`config.mk`:
```
export PLATFORM = ihp-sg13g2
export DESIGN_NAME = rx_tlp_trigger
export DESIGN_NICKNAME = d
export VERILOG_FILES = /design/src/rtl/rx_tlp_trigger_pkg.sv /design/src/rtl/rx_tlp_trigger_counter.sv /design/src/rtl/rx_tlp_trigger.sv
export SDC_FILE = /design/constraint.sdc
export NUM_CORES = 1
export LEC_CHECK = 0
export BUFFER_PORTS_ARGS = -buffer_cell sg13g2_buf_2
export CORE_MARGIN = 20
export CORE_UTILIZATION = 51
export CTS_CLUSTER_SIZE = 7
export DETAILED_ROUTE_END_ITERATION = 16
export PLACE_DENSITY = 0.72
export SLEW_MARGIN = 20
export SYNTH_ARGS = -nofsm -noshare
export SYNTH_HDL_FRONTEND = slang
export SYNTH_SLANG_ARGS = --single-unit
export TNS_END_PERCENT = 50
```
`constraint.sdc`:
```
create_clock -name trn_clk -period 2.1 [get_ports trn_clk]
set_input_delay 0 -clock trn_clk [delete_from_list [all_inputs] [get_ports trn_clk]]
set_output_delay 0 -clock trn_clk [all_outputs]
set_load 0.005 [all_outputs]
```
`src/rtl/rx_tlp_trigger_pkg.sv`:
```
// Shared constants for the RX TLP trigger and the TLP sender: defaults, widths,
// FSM state encoding and the chunk sizing helper.
package rx_tlp_trigger_pkg;

  localparam int BF_DEF     = 9;
  localparam int MAX_QW_DEF = 16;
  localparam int HP_QW_DEF  = 262128;   // 2 MiB page minus the 0x80-byte header, in qwords
  localparam int QW_W       = 5;
  localparam int PAGE_W     = 18;

  typedef enum logic [2:0] {
    ST_IDLE,
    ST_REQ,
    ST_WAIT_COMMIT,
    ST_LAST,
    ST_CLOSE
  } trig_state_t;

  function automatic logic [31:0] min3(input logic [31:0] a, input logic [31:0] b,
                                       input logic [31:0] c);
    logic [31:0] m;
    m = (a < b) ? a : b;
    return (m < c) ? m : c;
  endfunction

endpackage

```
`src/rtl/rx_tlp_trigger_counter.sv`:
```
// Saturating idle-cycle counter; held at zero while clr is asserted.
module rx_qw_saturating_counter #(
  parameter int W = 8
) (
  input  logic         trn_clk,
  input  logic         reset_n,
  input  logic         clr,
  input  logic         inc,
  output logic [W-1:0] cnt
);

  always_ff @(posedge trn_clk or negedge reset_n) begin
    if (!reset_n)                cnt <= '0;
    else if (clr)                cnt <= '0;
    else if (inc && cnt != '1)   cnt <= cnt + 1'b1;
  end

endmodule

```
`src/rtl/rx_tlp_trigger.sv`:
```
// Decides when the RX buffer holds enough data to send a TLP into the current
// host huge page, and when that page must be closed and returned.
module rx_tlp_trigger
  import rx_tlp_trigger_pkg::*;
#(
  parameter int BF           = BF_DEF,
  parameter int MAX_QW       = MAX_QW_DEF,
  parameter int HP_QW        = HP_QW_DEF,
  parameter int TLP_TIMEOUT  = 64,
  parameter int PAGE_TIMEOUT = 4096
) (
  input  logic            trn_clk,
  input  logic            reset_n,
  input  logic [BF:0]     wr_addr,
  input  logic [BF:0]     commited_rd_address,
  input  logic            huge_page_available,
  output logic            trigger_tlp,
  input  logic            trigger_tlp_ack,
  output logic            send_last_tlp,
  output logic            change_huge_page,
  input  logic            change_huge_page_ack,
  output logic [QW_W-1:0] qwords_to_send
);

  localparam int AW = BF + 1;
  localparam int IW = $clog2(TLP_TIMEOUT + 1);
  localparam int PW = $clog2(PAGE_TIMEOUT + 1);
  localparam logic [31:0] MAXQ_L  = 32'(MAX_QW);
  localparam logic [31:0] HP_L    = 32'(HP_QW);
  localparam logic [31:0] TTO_L   = 32'(TLP_TIMEOUT);
  localparam logic [31:0] PTO_L   = 32'(PAGE_TIMEOUT);

  trig_state_t       state;
  logic [AW-1:0]     avail;
  logic [AW-1:0]     target;
  logic [PAGE_W-1:0] page_used;
  logic [IW-1:0]     idle_cnt;
  logic [PW-1:0]     page_idle_cnt;
  logic              last_ack_seen;

  logic [31:0] avail_w, rem_w, chunk_w;
  logic        last_ok, tlp_ok, page_to, commit_hit;

  // Modular difference handles pointer wrap; equal pointers mean empty.
  assign avail      = wr_addr - commited_rd_address;
  assign avail_w    = 32'(avail);
  assign rem_w      = HP_L - 32'(page_used);
  assign chunk_w    = min3(avail_w, MAXQ_L, rem_w);
  assign last_ok    = (rem_w != '0) && (rem_w <= MAXQ_L) && (avail_w >= rem_w);
  assign tlp_ok     = (avail_w >= MAXQ_L) || ((avail_w != '0) && (32'(idle_cnt) >= TTO_L));
  assign page_to    = (page_used != '0) && (avail_w == '0) && (32'(page_idle_cnt) >= PTO_L);
  assign commit_hit = (commited_rd_address == target);

  rx_qw_saturating_counter #(.W(IW)) u_idle_cnt (
    .trn_clk (trn_clk),
    .reset_n (reset_n),
    .clr     (state != ST_IDLE),
    .inc     ((state == ST_IDLE) && (avail_w != '0) && (avail_w < MAXQ_L)),
    .cnt     (idle_cnt)
  );

  rx_qw_saturating_counter #(.W(PW)) u_page_idle_cnt (
    .trn_clk (trn_clk),
    .reset_n (reset_n),
    .clr     (state != ST_IDLE),
    .inc     ((state == ST_IDLE) && (avail_w == '0) && (page_used != '0)),
    .cnt     (page_idle_cnt)
  );

  always_ff @(posedge trn_clk or negedge reset_n) begin
    if (!reset_n) begin
      state            <= ST_IDLE;
      trigger_tlp      <= 1'b0;
      send_last_tlp    <= 1'b0;
      change_huge_page <= 1'b0;
      qwords_to_send   <= '0;
      page_used        <= '0;
      target           <= '0;
      last_ack_seen    <= 1'b0;
    end else begin
      case (state)
        ST_IDLE: begin
          last_ack_seen <= 1'b0;
          if (huge_page_available && rem_w == '0) begin
            change_huge_page <= 1'b1;
            state            <= ST_CLOSE;
          end else if (huge_page_available && last_ok) begin
            qwords_to_send <= QW_W'(chunk_w);
            target         <= commited_rd_address + AW'(chunk_w);
            send_last_tlp  <= 1'b1;
            state          <= ST_LAST;
          end else if (huge_page_available && tlp_ok) begin
            qwords_to_send <= QW_W'(chunk_w);
            target         <= commited_rd_address + AW'(chunk_w);
            trigger_tlp    <= 1'b1;
            state          <= ST_REQ;
          end else if (page_to) begin
            change_huge_page <= 1'b1;
            state            <= ST_CLOSE;
          end
        end
        ST_REQ: begin
          if (trigger_tlp_ack) begin
            trigger_tlp <= 1'b0;
            state       <= ST_WAIT_COMMIT;
          end
        end
        ST_WAIT_COMMIT: begin
          if (commit_hit) begin
            page_used <= page_used + PAGE_W'(qwords_to_send);
            state     <= ST_IDLE;
          end
        end
        ST_LAST: begin
          // The sender may chain the page close itself; its ack can land before,
          // with, or never before the final commit.
          if (commit_hit && (change_huge_page_ack || last_ack_seen)) begin
            send_last_tlp <= 1'b0;
            page_used     <= '0;
            state         <= ST_IDLE;
          end else if (commit_hit) begin
            send_last_tlp    <= 1'b0;
            page_used        <= PAGE_W'(HP_QW);
            change_huge_page <= 1'b1;
            state            <= ST_CLOSE;
          end else if (change_huge_page_ack) begin
            last_ack_seen <= 1'b1;
          end
        end
        ST_CLOSE: begin
          if (change_huge_page_ack) begin
            change_huge_page <= 1'b0;
            page_used        <= '0;
            state            <= ST_IDLE;
          end
        end
        default: state <= ST_IDLE;
      endcase
    end
  end

endmodule

```
==> run_results.csv, run 1 <==
group,metric,value,unit
outcome,status,"finished, violations left",
outcome,violations,"fanout limit, setup timing",
setup_path,r2r-end,"target[0]",
placement,gp_congestion,0.491,
layout,layout-drive-gt1-share,0.140,
setup_path,cp-end-kind,"flop",
grt,grt_pass1_wl,29800,microns
setup_path,cp-endpoint,"target[0]",
pwr,pwr-share-comb,0.389,
logic_synthesis,netlist_area,8840,sq um
detailed_routing,drtIter0Drc,314,
grt,gr-usage-all-layers,0.0866,
setup_path,worstPathRequired,2.31,ns
sta,final_hold_viol_count,0,
detailed_routing,first_pass_iters,4,
logic_synthesis,synth_flop_cell,"dfrbpq_1",
detailed_routing,vias,5064,
grt,grt_max_degree,17,
clocking,root_buffer,"buf_4",
sta,fmax,0.457,GHz
setup_path,arrival,2.40,ns
logic_synthesis,yosys_warnings,1,
floorplan,die_x,172,microns
pwr,sw_frac_of_total,0.330,
setup_path,path_depth,14,
layout,utilization,0.617,
setup_path,path_cells,"nor2b_2 > o21ai_1 > a21o_1 > a221oi_1 > nor4_2 > buf_1 > or2_1 > o21ai_1 > a21oi_1 > nor4_2 > a21oi_2 > a21oi_2 > buf_8 > mux2_1",
placement,hpwl,14100,microns
setup_path,rr_worst_depth,14,
sta,fin_crit_sh,1.04,
pwr,power.switching,1.63,mW
grt,antenna_found_initial,0,
detailed_routing,antenna_left,0,
detailed_routing,route.metal3.wl,7790,microns
clocking,clock_latency,0.33,ns
sta,tightest_slew,0.350,ns
detailed_routing,wl_per_cell,22.2,microns
sta,setup_viol_count_final,15,
logic_synthesis,synth_fp_nets,676,
floorplan,chipHeight,172,microns
setup_path,startpoint,"page_used[0]",
setup_path,path_delay_family,"compound AO/OA/AOI/OAI gates",
setup_path,r2r_setup_slack,-0.09,ns
sta,slew_headroom,0.861,
logic_synthesis,syn_area_per_cell,13.6,sq um
pwr,p_per_area,475,nW/um^2
detailed_routing,avgViaCountPerCell,6.20,
setup_path,crit_type,"reg2reg",
layout,syn_to_final_growth,18.0,%
setup_path,max_stage_delay,0.21,ns
setup_path,crit_slowest_cell,"dfrbpq_2",
logic_synthesis,ys_seq_elements,60,
floorplan,core_area,16900,sq um
pwr,peakVddDrop,0.00479,V
setup_path,worst_r2r_startpoint,"page_used[0]",
sta,tns,-1.02,ns
clocking,htree_num_levels,4,
clocking,tritoncts,"done",
logic_synthesis,ys_seq_area_frac,0.332,
detailed_routing,routedLengthmetal2,9510,microns
pwr,seq_power_share,0.427,
sta,skew,0.00709,ns
sta,setup_slack,-0.0862,ns
logic_synthesis,synth.distinct_cells,41,
clocking,cts_buffers,17,
grt,grt_pass1_vias,4993,
clocking,cts_sinks,60,
sta,fin_hold_ws,0.0317,ns
setup_path,crit_path_max_fanout,8,
logic_synthesis,syn_inst,651,
clocking,cts.clk_slew.worst_paths,0.03,ns
setup_path,start_kind,"flop",
layout,final_nets,840,
floorplan,num_rows,34,
setup_path,path_buf_inv,2,
sta,drv_fanout,1,
hold_path,hp-class,"in2reg",
floorplan,dieArea,29500,sq um
floorplan,io-pin-count,33,
clocking,clk_path_buf_depth,2,
sta,slew_viol_final,0,
detailed_routing,dr_wl_metal4,784,microns
floorplan,initial_core_util,0.523,
pwr,p_int,3.32,mW
sta,period_needed,2.19,ns
placement,pre_cts_slack,-0.179,ns
layout,n_antenna_cell,0,
pwr,totalPowerFinal,4.96,mW
detailed_routing,wl,18100,microns
pwr,p_leak,454,nW
sta,rsz0062_at_grt,"true",
grt,grt_overflow,0,
run,maxCapViolations,0,
floorplan,taps,0,
placement,portBuffers,32,
detailed_routing,drc,0,
pwr,clockPowerShare,0.184,
[flip-flops by register name (all words and copies together), names as in the netlist]
| signal | count |
|---|---|
| qwords_to_send | 5 |
| u_page_idle_cnt.cnt | 13 |
| trigger_tlp | 1 |
| change_huge_page | 1 |
| target | 10 |
| state | 3 |
| page_used | 18 |
| u_idle_cnt.cnt | 7 |
| send_last_tlp | 1 |
| last_ack_seen | 1 |
[cells in the mapped netlist (4+ instances only)]
master    instances  area share
a221oi_1          9       0.015
nor4_1           11       0.014
xnor2_1          41       0.067
xor2_1           21       0.034
a21o_1            6      0.0086
nand4_1          12       0.015
nor2_1           99       0.081
a21oi_1          53       0.054
dfrbpq_1         60        0.33
nor3_1           27       0.028
buf_1            27       0.022
buf_8             5       0.013
mux2_1           14       0.029
and3_1            8       0.011
nor2b_1          13       0.013
mux2_2            4      0.0090
nand2b_1         12       0.012
o21ai_1          69       0.071
a22oi_1           7      0.0086
nand2_1          39       0.032
buf_4             9       0.015
and4_1            4      0.0066
inv_1            32       0.020
and2_1           28       0.029
nand3_1          13       0.013
[how the worst min path moves through the flow]
stage | to | slack (ns) | cells after the start | startpoint
2_1_floorplan | change_huge_page | 0.1 | 0 | reset_n
3_3_place_gp | state[2] | 0.20 | 2 | change_huge_page_ack
3_5_place_dp | state[2] | 0.21 | 2 | change_huge_page_ack
4_1_cts | target[7] | 0.01 | 4 | commited_rd_address[7]
5_1_grt | target[7] | 0.03 | 4 | commited_rd_address[7]
6_report | target[7] | 0.03 | 4 | commited_rd_address[7]
[stage by stage]
step | std cells | cell area, sq um
after detailed placement | 776 | 9680
after floorplan | 651 | 8870
after global placement | 776 | 9680
after global routing | 817 | 10400
after CTS | 813 | 10300
final | 817 | 10400
[cell families after synthesis]
kind of cell              Yosys count  share of synthesized area
DFF                                60                      0.332
xor gates and xnor gates           62                      0.102
muxes                              18                     0.0378
AOI/OAI and AO/OA                 146                      0.160
and+or+nand+nor                   290                      0.292
buffers and inverters              75                     0.0761
[timing repair]
| item | CTS | global route |
|---|---|---|
| hold endpoints to repair | 9 | 0 |
| setup endpoints to repair | 16 | 24 |
| hold buffers | 5 | 0 |
| resized for setup | 8 | 24 |
| pin swaps | 19 | 18 |
| setup buffers | 11 | 5 |
[area by class of cell]
| type | instances | area (sq um) |
|---|---|---|
| Inverter | 32 | 176 |
| Clock inverter | 4 | 21.8 |
| Fill cell | 933 | 6470 |
| Clock buffer | 17 | 392 |
| Timing Repair Buffer | 188 | 1520 |
| Multi-Input combinational cell | 516 | 5380 |
| Sequential cell | 60 | 2940 |
[metal layers]
layer	part of all wire	track usage
Metal2	0.53	0.217
Metal3	0.43	0.137
Metal4	0.043	0.00156
Metal5	0.0010	0
[power groups by stage]
stage                     clock (mW)  sequential (mW)  combinational, mW
final                          0.914             2.11               1.93
after global routing           0.984             2.14               2.13
after CTS                      0.933             2.11               1.83
after detailed placement           0             2.13               1.76
after global placement             0             2.12               1.70
after floorplan                    0             2.08               1.23
[cells in the final DEF (no fill, tap or decap), drive strengths merged]
cell,instances
nor2b,13
nand4,12
nand2b,14
and3,8
nand2,42
inv,36
mux2,18
a22oi,7
a21oi,54
a221oi,9
xor2,21
dlygate4sd3,5
dfrbpq,60
nor2,101
nor4,13
nand3b,2
and4,5
or4,4
nand3,13
nor3,28
buf,200
a21o,7
or2,4
and2,28
or3,3
o21ai,69
xnor2,41
[worst register-to-register path: cells and delay by family (launching register included)]
kind | cells | stage delay, ns
buf+inv | 2 | 0.23
compound gates | 7 | 0.95
simple gates | 4 | 0.53
mux | 1 | 0.16
flops | 1 | 0.21
Power figures use the tool's default switching activity.
==> run 2: changes to the inputs <==
--- a/config.mk
+++ b/config.mk
@@ -8,6 +8,7 @@
 export BUFFER_PORTS_ARGS = -buffer_cell sg13g2_buf_2
 export CORE_MARGIN = 20
 export CORE_UTILIZATION = 51
+export CTS_BUF_LIST = sg13g2_buf_16
 export CTS_CLUSTER_SIZE = 7
 export DETAILED_ROUTE_END_ITERATION = 16
 export PLACE_DENSITY = 0.72
==> run_results.csv, run 2 (synthesis results as in run 1) <==
group,metric,value,unit
layout,top_register,"page_used",
detailed_routing,wl_per_cell,22.4,microns
setup_path,crit_slowest_cell,"dfrbpq_2",
layout,largest_reg_flops,18,
layout,final_nets,845,
floorplan,num_rows,34,
sta,tns,-0.782,ns
placement,portBuffers,32,
layout,layout-drive-gt1-share,0.145,
sta,fin_crit_sh,1.05,
sta,tightest_slew,0.350,ns
floorplan,die_x,172,microns
setup_path,crit_type,"reg2reg",
clocking,cts_buffers,17,
detailed_routing,vias,5089,
detailed_routing,antenna_left,0,
grt,grt_max_degree,17,
layout,n_antenna_cell,0,
pwr,p_per_area,523,nW/um^2
sta,final_hold_viol_count,0,
grt,gr-usage-all-layers,0.0880,
sta,skew,0.00565,ns
detailed_routing,drc,0,
layout,stdcell_area,10800,sq um
setup_path,path_buf_inv,3,
pwr,clockPowerShare,0.283,
clocking,clk_path_buf_depth,2,
detailed_routing,wl,18400,microns
layout,fin_cells,822,
pwr,sw_frac_of_total,0.309,
floorplan,io-pin-count,33,
sta,slew_headroom,0.860,
placement,place_area,9680,sq um
clocking,cts.clk_slew.worst_paths,0.02,ns
sta,fmax,0.453,GHz
pwr,power.switching,1.75,mW
layout,layout_commonest_cell,"buf_1",
floorplan,dieArea,29500,sq um
layout,n_fill_cell,901,
pwr,totalPowerFinal,5.67,mW
clocking,htree_num_levels,4,
layout,layout_common_cells,"142 x buf_1, 93 x nor2_1, 69 x o21ai_1, 59 x dfrbpq_1, 48 x buf_2",
detailed_routing,drtIter0Drc,315,
setup_path,cp-end-kind,"flop",
floorplan,chipHeight,172,microns
pwr,seq_power_share,0.374,
layout,utilization,0.641,
sta,setup_viol_count_final,12,
setup_path,crit_path_max_fanout,5,
sta,setup_slack,-0.109,ns
clocking,cts_sinks,60,
outcome,status,"finished, violations left",
clocking,tritoncts,"done",
pwr,pwr-share-comb,0.343,
sta,fin_hold_ws,0.0257,ns
placement,dp_cells,776,
sta,slew_viol_final,0,
outcome,violations,"fanout limit, setup timing",
placement,pre_cts_slack,-0.179,ns
clocking,clock_latency,0.21,ns
setup_path,start_kind,"flop",
setup_path,path_cells,"nor2b_2 > o21ai_1 > a21o_1 > a221oi_1 > nor4_2 > nor4_2 > buf_1 > nor3_2 > mux2_1 > or3_1 > buf_1 > a221oi_1 > buf_2 > o21ai_1 > xor2_1 > a21oi_1",
floorplan,initial_core_util,0.523,
pwr,peakVddDrop,0.00553,V
grt,grt_pass1_wl,30200,microns
hold_path,hp-class,"in2async",
sta,rsz0062_at_grt,"true",
layout,syn_to_final_growth,22.4,%
grt,antenna_found_initial,0,
setup_path,worstPathRequired,2.19,ns
floorplan,taps,0,
pwr,p_leak,442,nW
setup_path,path_delay_family,"compound AO/OA/AOI/OAI gates",
sta,drv_fanout,1,
layout,ff_latch_area,2940,sq um
sta,period_needed,2.21,ns
grt,grt_overflow,0,
placement,gp_congestion,0.491,
detailed_routing,first_pass_iters,4,
clocking,root_buffer,"buf_16",
run,maxCapViolations,0,
setup_path,max_stage_delay,0.21,ns
floorplan,core_area,16900,sq um
placement,hpwl,14100,microns
grt,grt_pass1_vias,5005,
pwr,p_int,3.92,mW
layout,reg_top3,"page_used (18), u_page_idle_cnt.cnt (13), target (10)",
setup_path,arrival,2.30,ns
detailed_routing,avgViaCountPerCell,6.19,
layout,multi_input_area,5400,sq um
[run 2: cell count changes in the layout (fill, tap and decap cells not counted), sizes merged]
cell and change:
buf +9, dlygate4sd3 -4
[run 2: final timing paths]
path / to / from / slack [ns] / cells after the start
max reg2reg: target[8] / page_used[0] / -0.11 / 16
max in group asynchronous: page_used[16] / reset_n / 1.39 / 4
max: target[8] / page_used[0] / -0.11 / 16
min: u_page_idle_cnt.cnt[3] / reset_n / 0.03 / 1
min reg2reg: trigger_tlp / trigger_tlp / 0.29 / 2
min in group trn_clk: target[9] / commited_rd_address[9] / 0.04 / 3
[run 2: layout make-up]
class	count	area share
multi-input cells	516	0.498
flip-flops and latches	60	0.272
repair buffers	193	0.140
clock buffers	17	0.0712
inverters	32	0.0163
clock inverters	4	0.00201
[run 2: power by group through the flow]
stage | clock, mW | sequential (mW) | combinational (mW)
6_report | 1.60 | 2.12 | 1.94
4_1_cts | 1.62 | 2.12 | 1.83
2_1_floorplan | 0 | 2.08 | 1.23
5_1_grt | 1.67 | 2.15 | 2.14
3_5_place_dp | 0 | 2.13 | 1.76
3_3_place_gp | 0 | 2.12 | 1.70
[run 2: timing repair]
action                     in CTS  in global routing
setup buffers                  10                 14
pin swaps                      23                 26
gates cloned                    0                  0
hold buffers                    1                  0
setup endpoints to repair      16                 34
gates resized for setup         7                 29
hold endpoints to repair        1                  0
[run 2: metal layers]
metal,vias to the layer above,global-route usage,wire (microns)
Metal1,2617,-,-
Metal2,2319,0.225,9710
Metal3,149,0.136,7920
Metal4,4,0.00219,755
Metal5,-,0,43
==> run 3: changes to the inputs <==
--- a/config.mk
+++ b/config.mk
@@ -15,5 +15,6 @@
 export SLEW_MARGIN = 20
 export SYNTH_ARGS = -nofsm -noshare
 export SYNTH_HDL_FRONTEND = slang
+export SYNTH_HIERARCHICAL = 1
 export SYNTH_SLANG_ARGS = --single-unit
 export TNS_END_PERCENT = 50
==> run_results.csv, run 3 <==
group,metric,value,unit
pwr,p_int,4.40,mW
grt,grt_max_degree,17,
floorplan,die_x,174,microns
setup_path,start_kind,"input port",
grt,use_metal2,0.233,
grt,antenna_found_initial,0,
sta,drv_fanout,1,
setup_path,crit_type,"in2reg",
logic_synthesis,synth_top_area_frac,0.320,
grt,metal4_usage,0.00340,
layout,syn_to_final_growth,24.8,%
detailed_routing,wl,20700,microns
logic_synthesis,ys_seq_elements,60,
logic_synthesis,synth.distinct_cells,36,
clocking,cts_sinks,60,
pwr,power.switching,2.34,mW
floorplan,num_rows,34,
detailed_routing,antenna_left,0,
sta,fin_crit_sh,0.991,
floorplan,core_area,17200,sq um
outcome,violations,"fanout limit",
detailed_routing,drtIter0Drc,329,
clocking,clk_path_buf_depth,2,
logic_synthesis,synthTopCellsByCount,"68 x a21oi_1, 66 x nand2_1, 62 x nor2_1, 61 x o21ai_1, 60 x dfrbpq_1",
layout,top_register,"page_used",
clocking,cts_buffers,17,
setup_path,crit_path_max_fanout,5,
detailed_routing,avgViaCountPerCell,6.37,
setup_path,max_stage_delay,0.29,ns
floorplan,dieArea,30300,sq um
logic_synthesis,syn_inst,698,
floorplan,chipHeight,174,microns
grt,grt_overflow,0,
pwr,p_leak,437,nW
placement,portBuffers,32,
sta,setup_viol_count_final,0,
layout,final_nets,913,
detailed_routing,vias,5671,
hold_path,hp-class,"in2reg",
layout,reg_top3,"page_used (18), u_page_idle_cnt/cnt (13), target (10)",
outcome,status,"finished, violations left",
logic_synthesis,synth_fp_nets,723,
detailed_routing,wl_per_cell,23.3,microns
clocking,clock_latency,0.21,ns
layout,n_antenna_cell,0,
sta,period_needed,2.08,ns
sta,fmax,0.481,GHz
pwr,peakVddDrop,0.00919,V
grt,gr-usage-all-layers,0.0901,
logic_synthesis,synth_flop_cell,"dfrbpq_1",
floorplan,taps,0,
pwr,p_per_area,589,nW/um^2
grt,grt_pass1_wl,32800,microns
logic_synthesis,netlist_area,9180,sq um
logic_synthesis,yosysMostFrequentCell,"a21oi_1",
clocking,tritoncts,"done",
pwr,clockPowerShare,0.238,
logic_synthesis,ys_seq_area_frac,0.320,
detailed_routing,drc,0,
detailed_routing,first_pass_iters,5,
setup_path,arrival,2.17,ns
logic_synthesis,synth.largest_area_cell,"dfrbpq_1",
grt,busiest_layer,"Metal2",
placement,gp_congestion,0.492,
sta,slew_headroom,0.845,
setup_path,path_cells,"buf_16 > nand2b_2 > a221oi_1 > buf_2 > o21ai_1 > buf_2 > buf_2 > nand4_1 > nand3b_1 > a221oi_1 > and2_2 > and3_2 > buf_8 > nand4_1 > nor4_2 > and4_1 > nor3_2",
run,maxCapViolations,0,
setup_path,worstPathRequired,2.19,ns
setup_path,cp-end-kind,"flop",
grt,metal3_usage,0.136,
clocking,cts.clk_slew.worst_paths,0.02,ns
grt,grt_pass1_vias,5395,
pwr,seq_power_share,0.315,
floorplan,initial_core_util,0.533,
placement,hpwl,16000,microns
logic_synthesis,syn_area_per_cell,13.1,sq um
layout,utilization,0.666,
floorplan,io-pin-count,33,
clocking,htree_num_levels,4,
sta,final_hold_viol_count,0,
placement,pre_cts_slack,-0.259,ns
logic_synthesis,yosys_warnings,5,
sta,skew,0.00698,ns
logic_synthesis,synthTopCellsByArea,"dfrbpq_1 32%, a21oi_1 6.7%, o21ai_1 6.0%",
layout,layout_common_cells,"157 x buf_1, 66 x nand2_1, 65 x a21oi_1, 61 x o21ai_1, 60 x nor2_1",
sta,tightest_slew,0.389,ns
sta,tns,0,ns
layout,largest_reg_flops,18,
sta,setup_slack,0.0196,ns
layout,layout-drive-gt1-share,0.118,
clocking,root_buffer,"buf_16",
layout,layout_commonest_cell,"buf_1",
pwr,pwr-share-comb,0.448,
setup_path,path_common_cell,"buf_2",
sta,rsz0062_at_grt,"true",
sta,slew_viol_final,0,
setup_path,crit_slowest_cell,"nor4_2",
pwr,sw_frac_of_total,0.347,
[run 3: cell count changes after synthesis, moves of 12 or more]
cell	previous run	this run
nand3_1	13	30
xnor2_1	41	29
and2_1	28	16
a21o_1	6	18
nor2_1	99	62
a21oi_1	53	68
nand2_1	39	66
[run 3: area by class of cell]
cell class / count / area (sq um)
Clock buffer: 17 / 771
Clock inverter: 4 / 21.8
Fill cell: 856 / 5760
Inverter: 38 / 209
Multi-Input combinational cell: 558 / 5720
Sequential cell: 60 / 2940
Timing Repair Buffer: 213 / 1790
[run 3: worst paths after layout]
check	start	to	slack [ns]	depth (start not counted)
setup / recovery	wr_addr[0]	u_page_idle_cnt/cnt[11]	0.02	17
hold / removal	change_huge_page_ack	state[2]	0.06	3
setup reg to reg	page_used[1]	change_huge_page	0.03	15
hold reg to reg	trigger_tlp	trigger_tlp	0.29	2
max in group asynchronous	reset_n	target[8]	1.07	5
min in group asynchronous	reset_n	u_idle_cnt/cnt[1]	0.36	2
[run 3: cells by family after synthesis]
group / Yosys count / synth area share
and+or+nand+nor: 330 / 0.330
AOI/OAI and AO/OA: 174 / 0.191
buffers and inverters: 80 / 0.0682
DFF: 60 / 0.320
xor gates and xnor gates: 41 / 0.0649
muxes: 13 / 0.0257
[run 3: metal layers]
layer | up-vias | wire (microns)
Metal1 | 2885 | -
Metal2 | 2566 | 10900
Metal3 | 220 | 8720
Metal4 | 0 | 1120
Metal5 | - | 0
[run 3: critical path: cells and delay by family]
kind / cells / cell delay [ns]
simple gates: 9 / 1.29
buf+inv: 5 / 0.45
compound gates: 3 / 0.40
[run 3: what timing repair did]
action | CTS | global route
hold endpoints to repair | 3 | 0
gates resized for setup | 2 | 33
setup endpoints to repair | 17 | 40
setup buffers | 2 | 22
pin swaps | 1 | 33
hold buffers | 2 | 0
[run 3: metrics by stage]
| stage | hold slack [ns] | area [sq um] | instances | power, mW |
|---|---|---|---|---|
| global route | 0.0436 | 11500 | 890 | 7.14 |
| global placement | 0.152 | 10200 | 844 | 4.82 |
| finish | 0.0590 | 11500 | 890 | 6.75 |
| floorplan | 0.0789 | 9190 | 698 | 4.06 |
| CTS | 0.0340 | 11100 | 869 | 6.55 |
| detailed placement | 0.162 | 10200 | 844 | 4.90 |
[run 3: power by group through the flow]
stage          logic (mW)  clock network, mW  registers (mW)
2_1_floorplan        2.00                  0            2.06
3_3_place_gp         2.70                  0            2.12
3_5_place_dp         2.78                  0            2.13
4_1_cts              2.81               1.62            2.12
5_1_grt              3.33               1.66            2.15
6_report             3.02               1.60            2.12
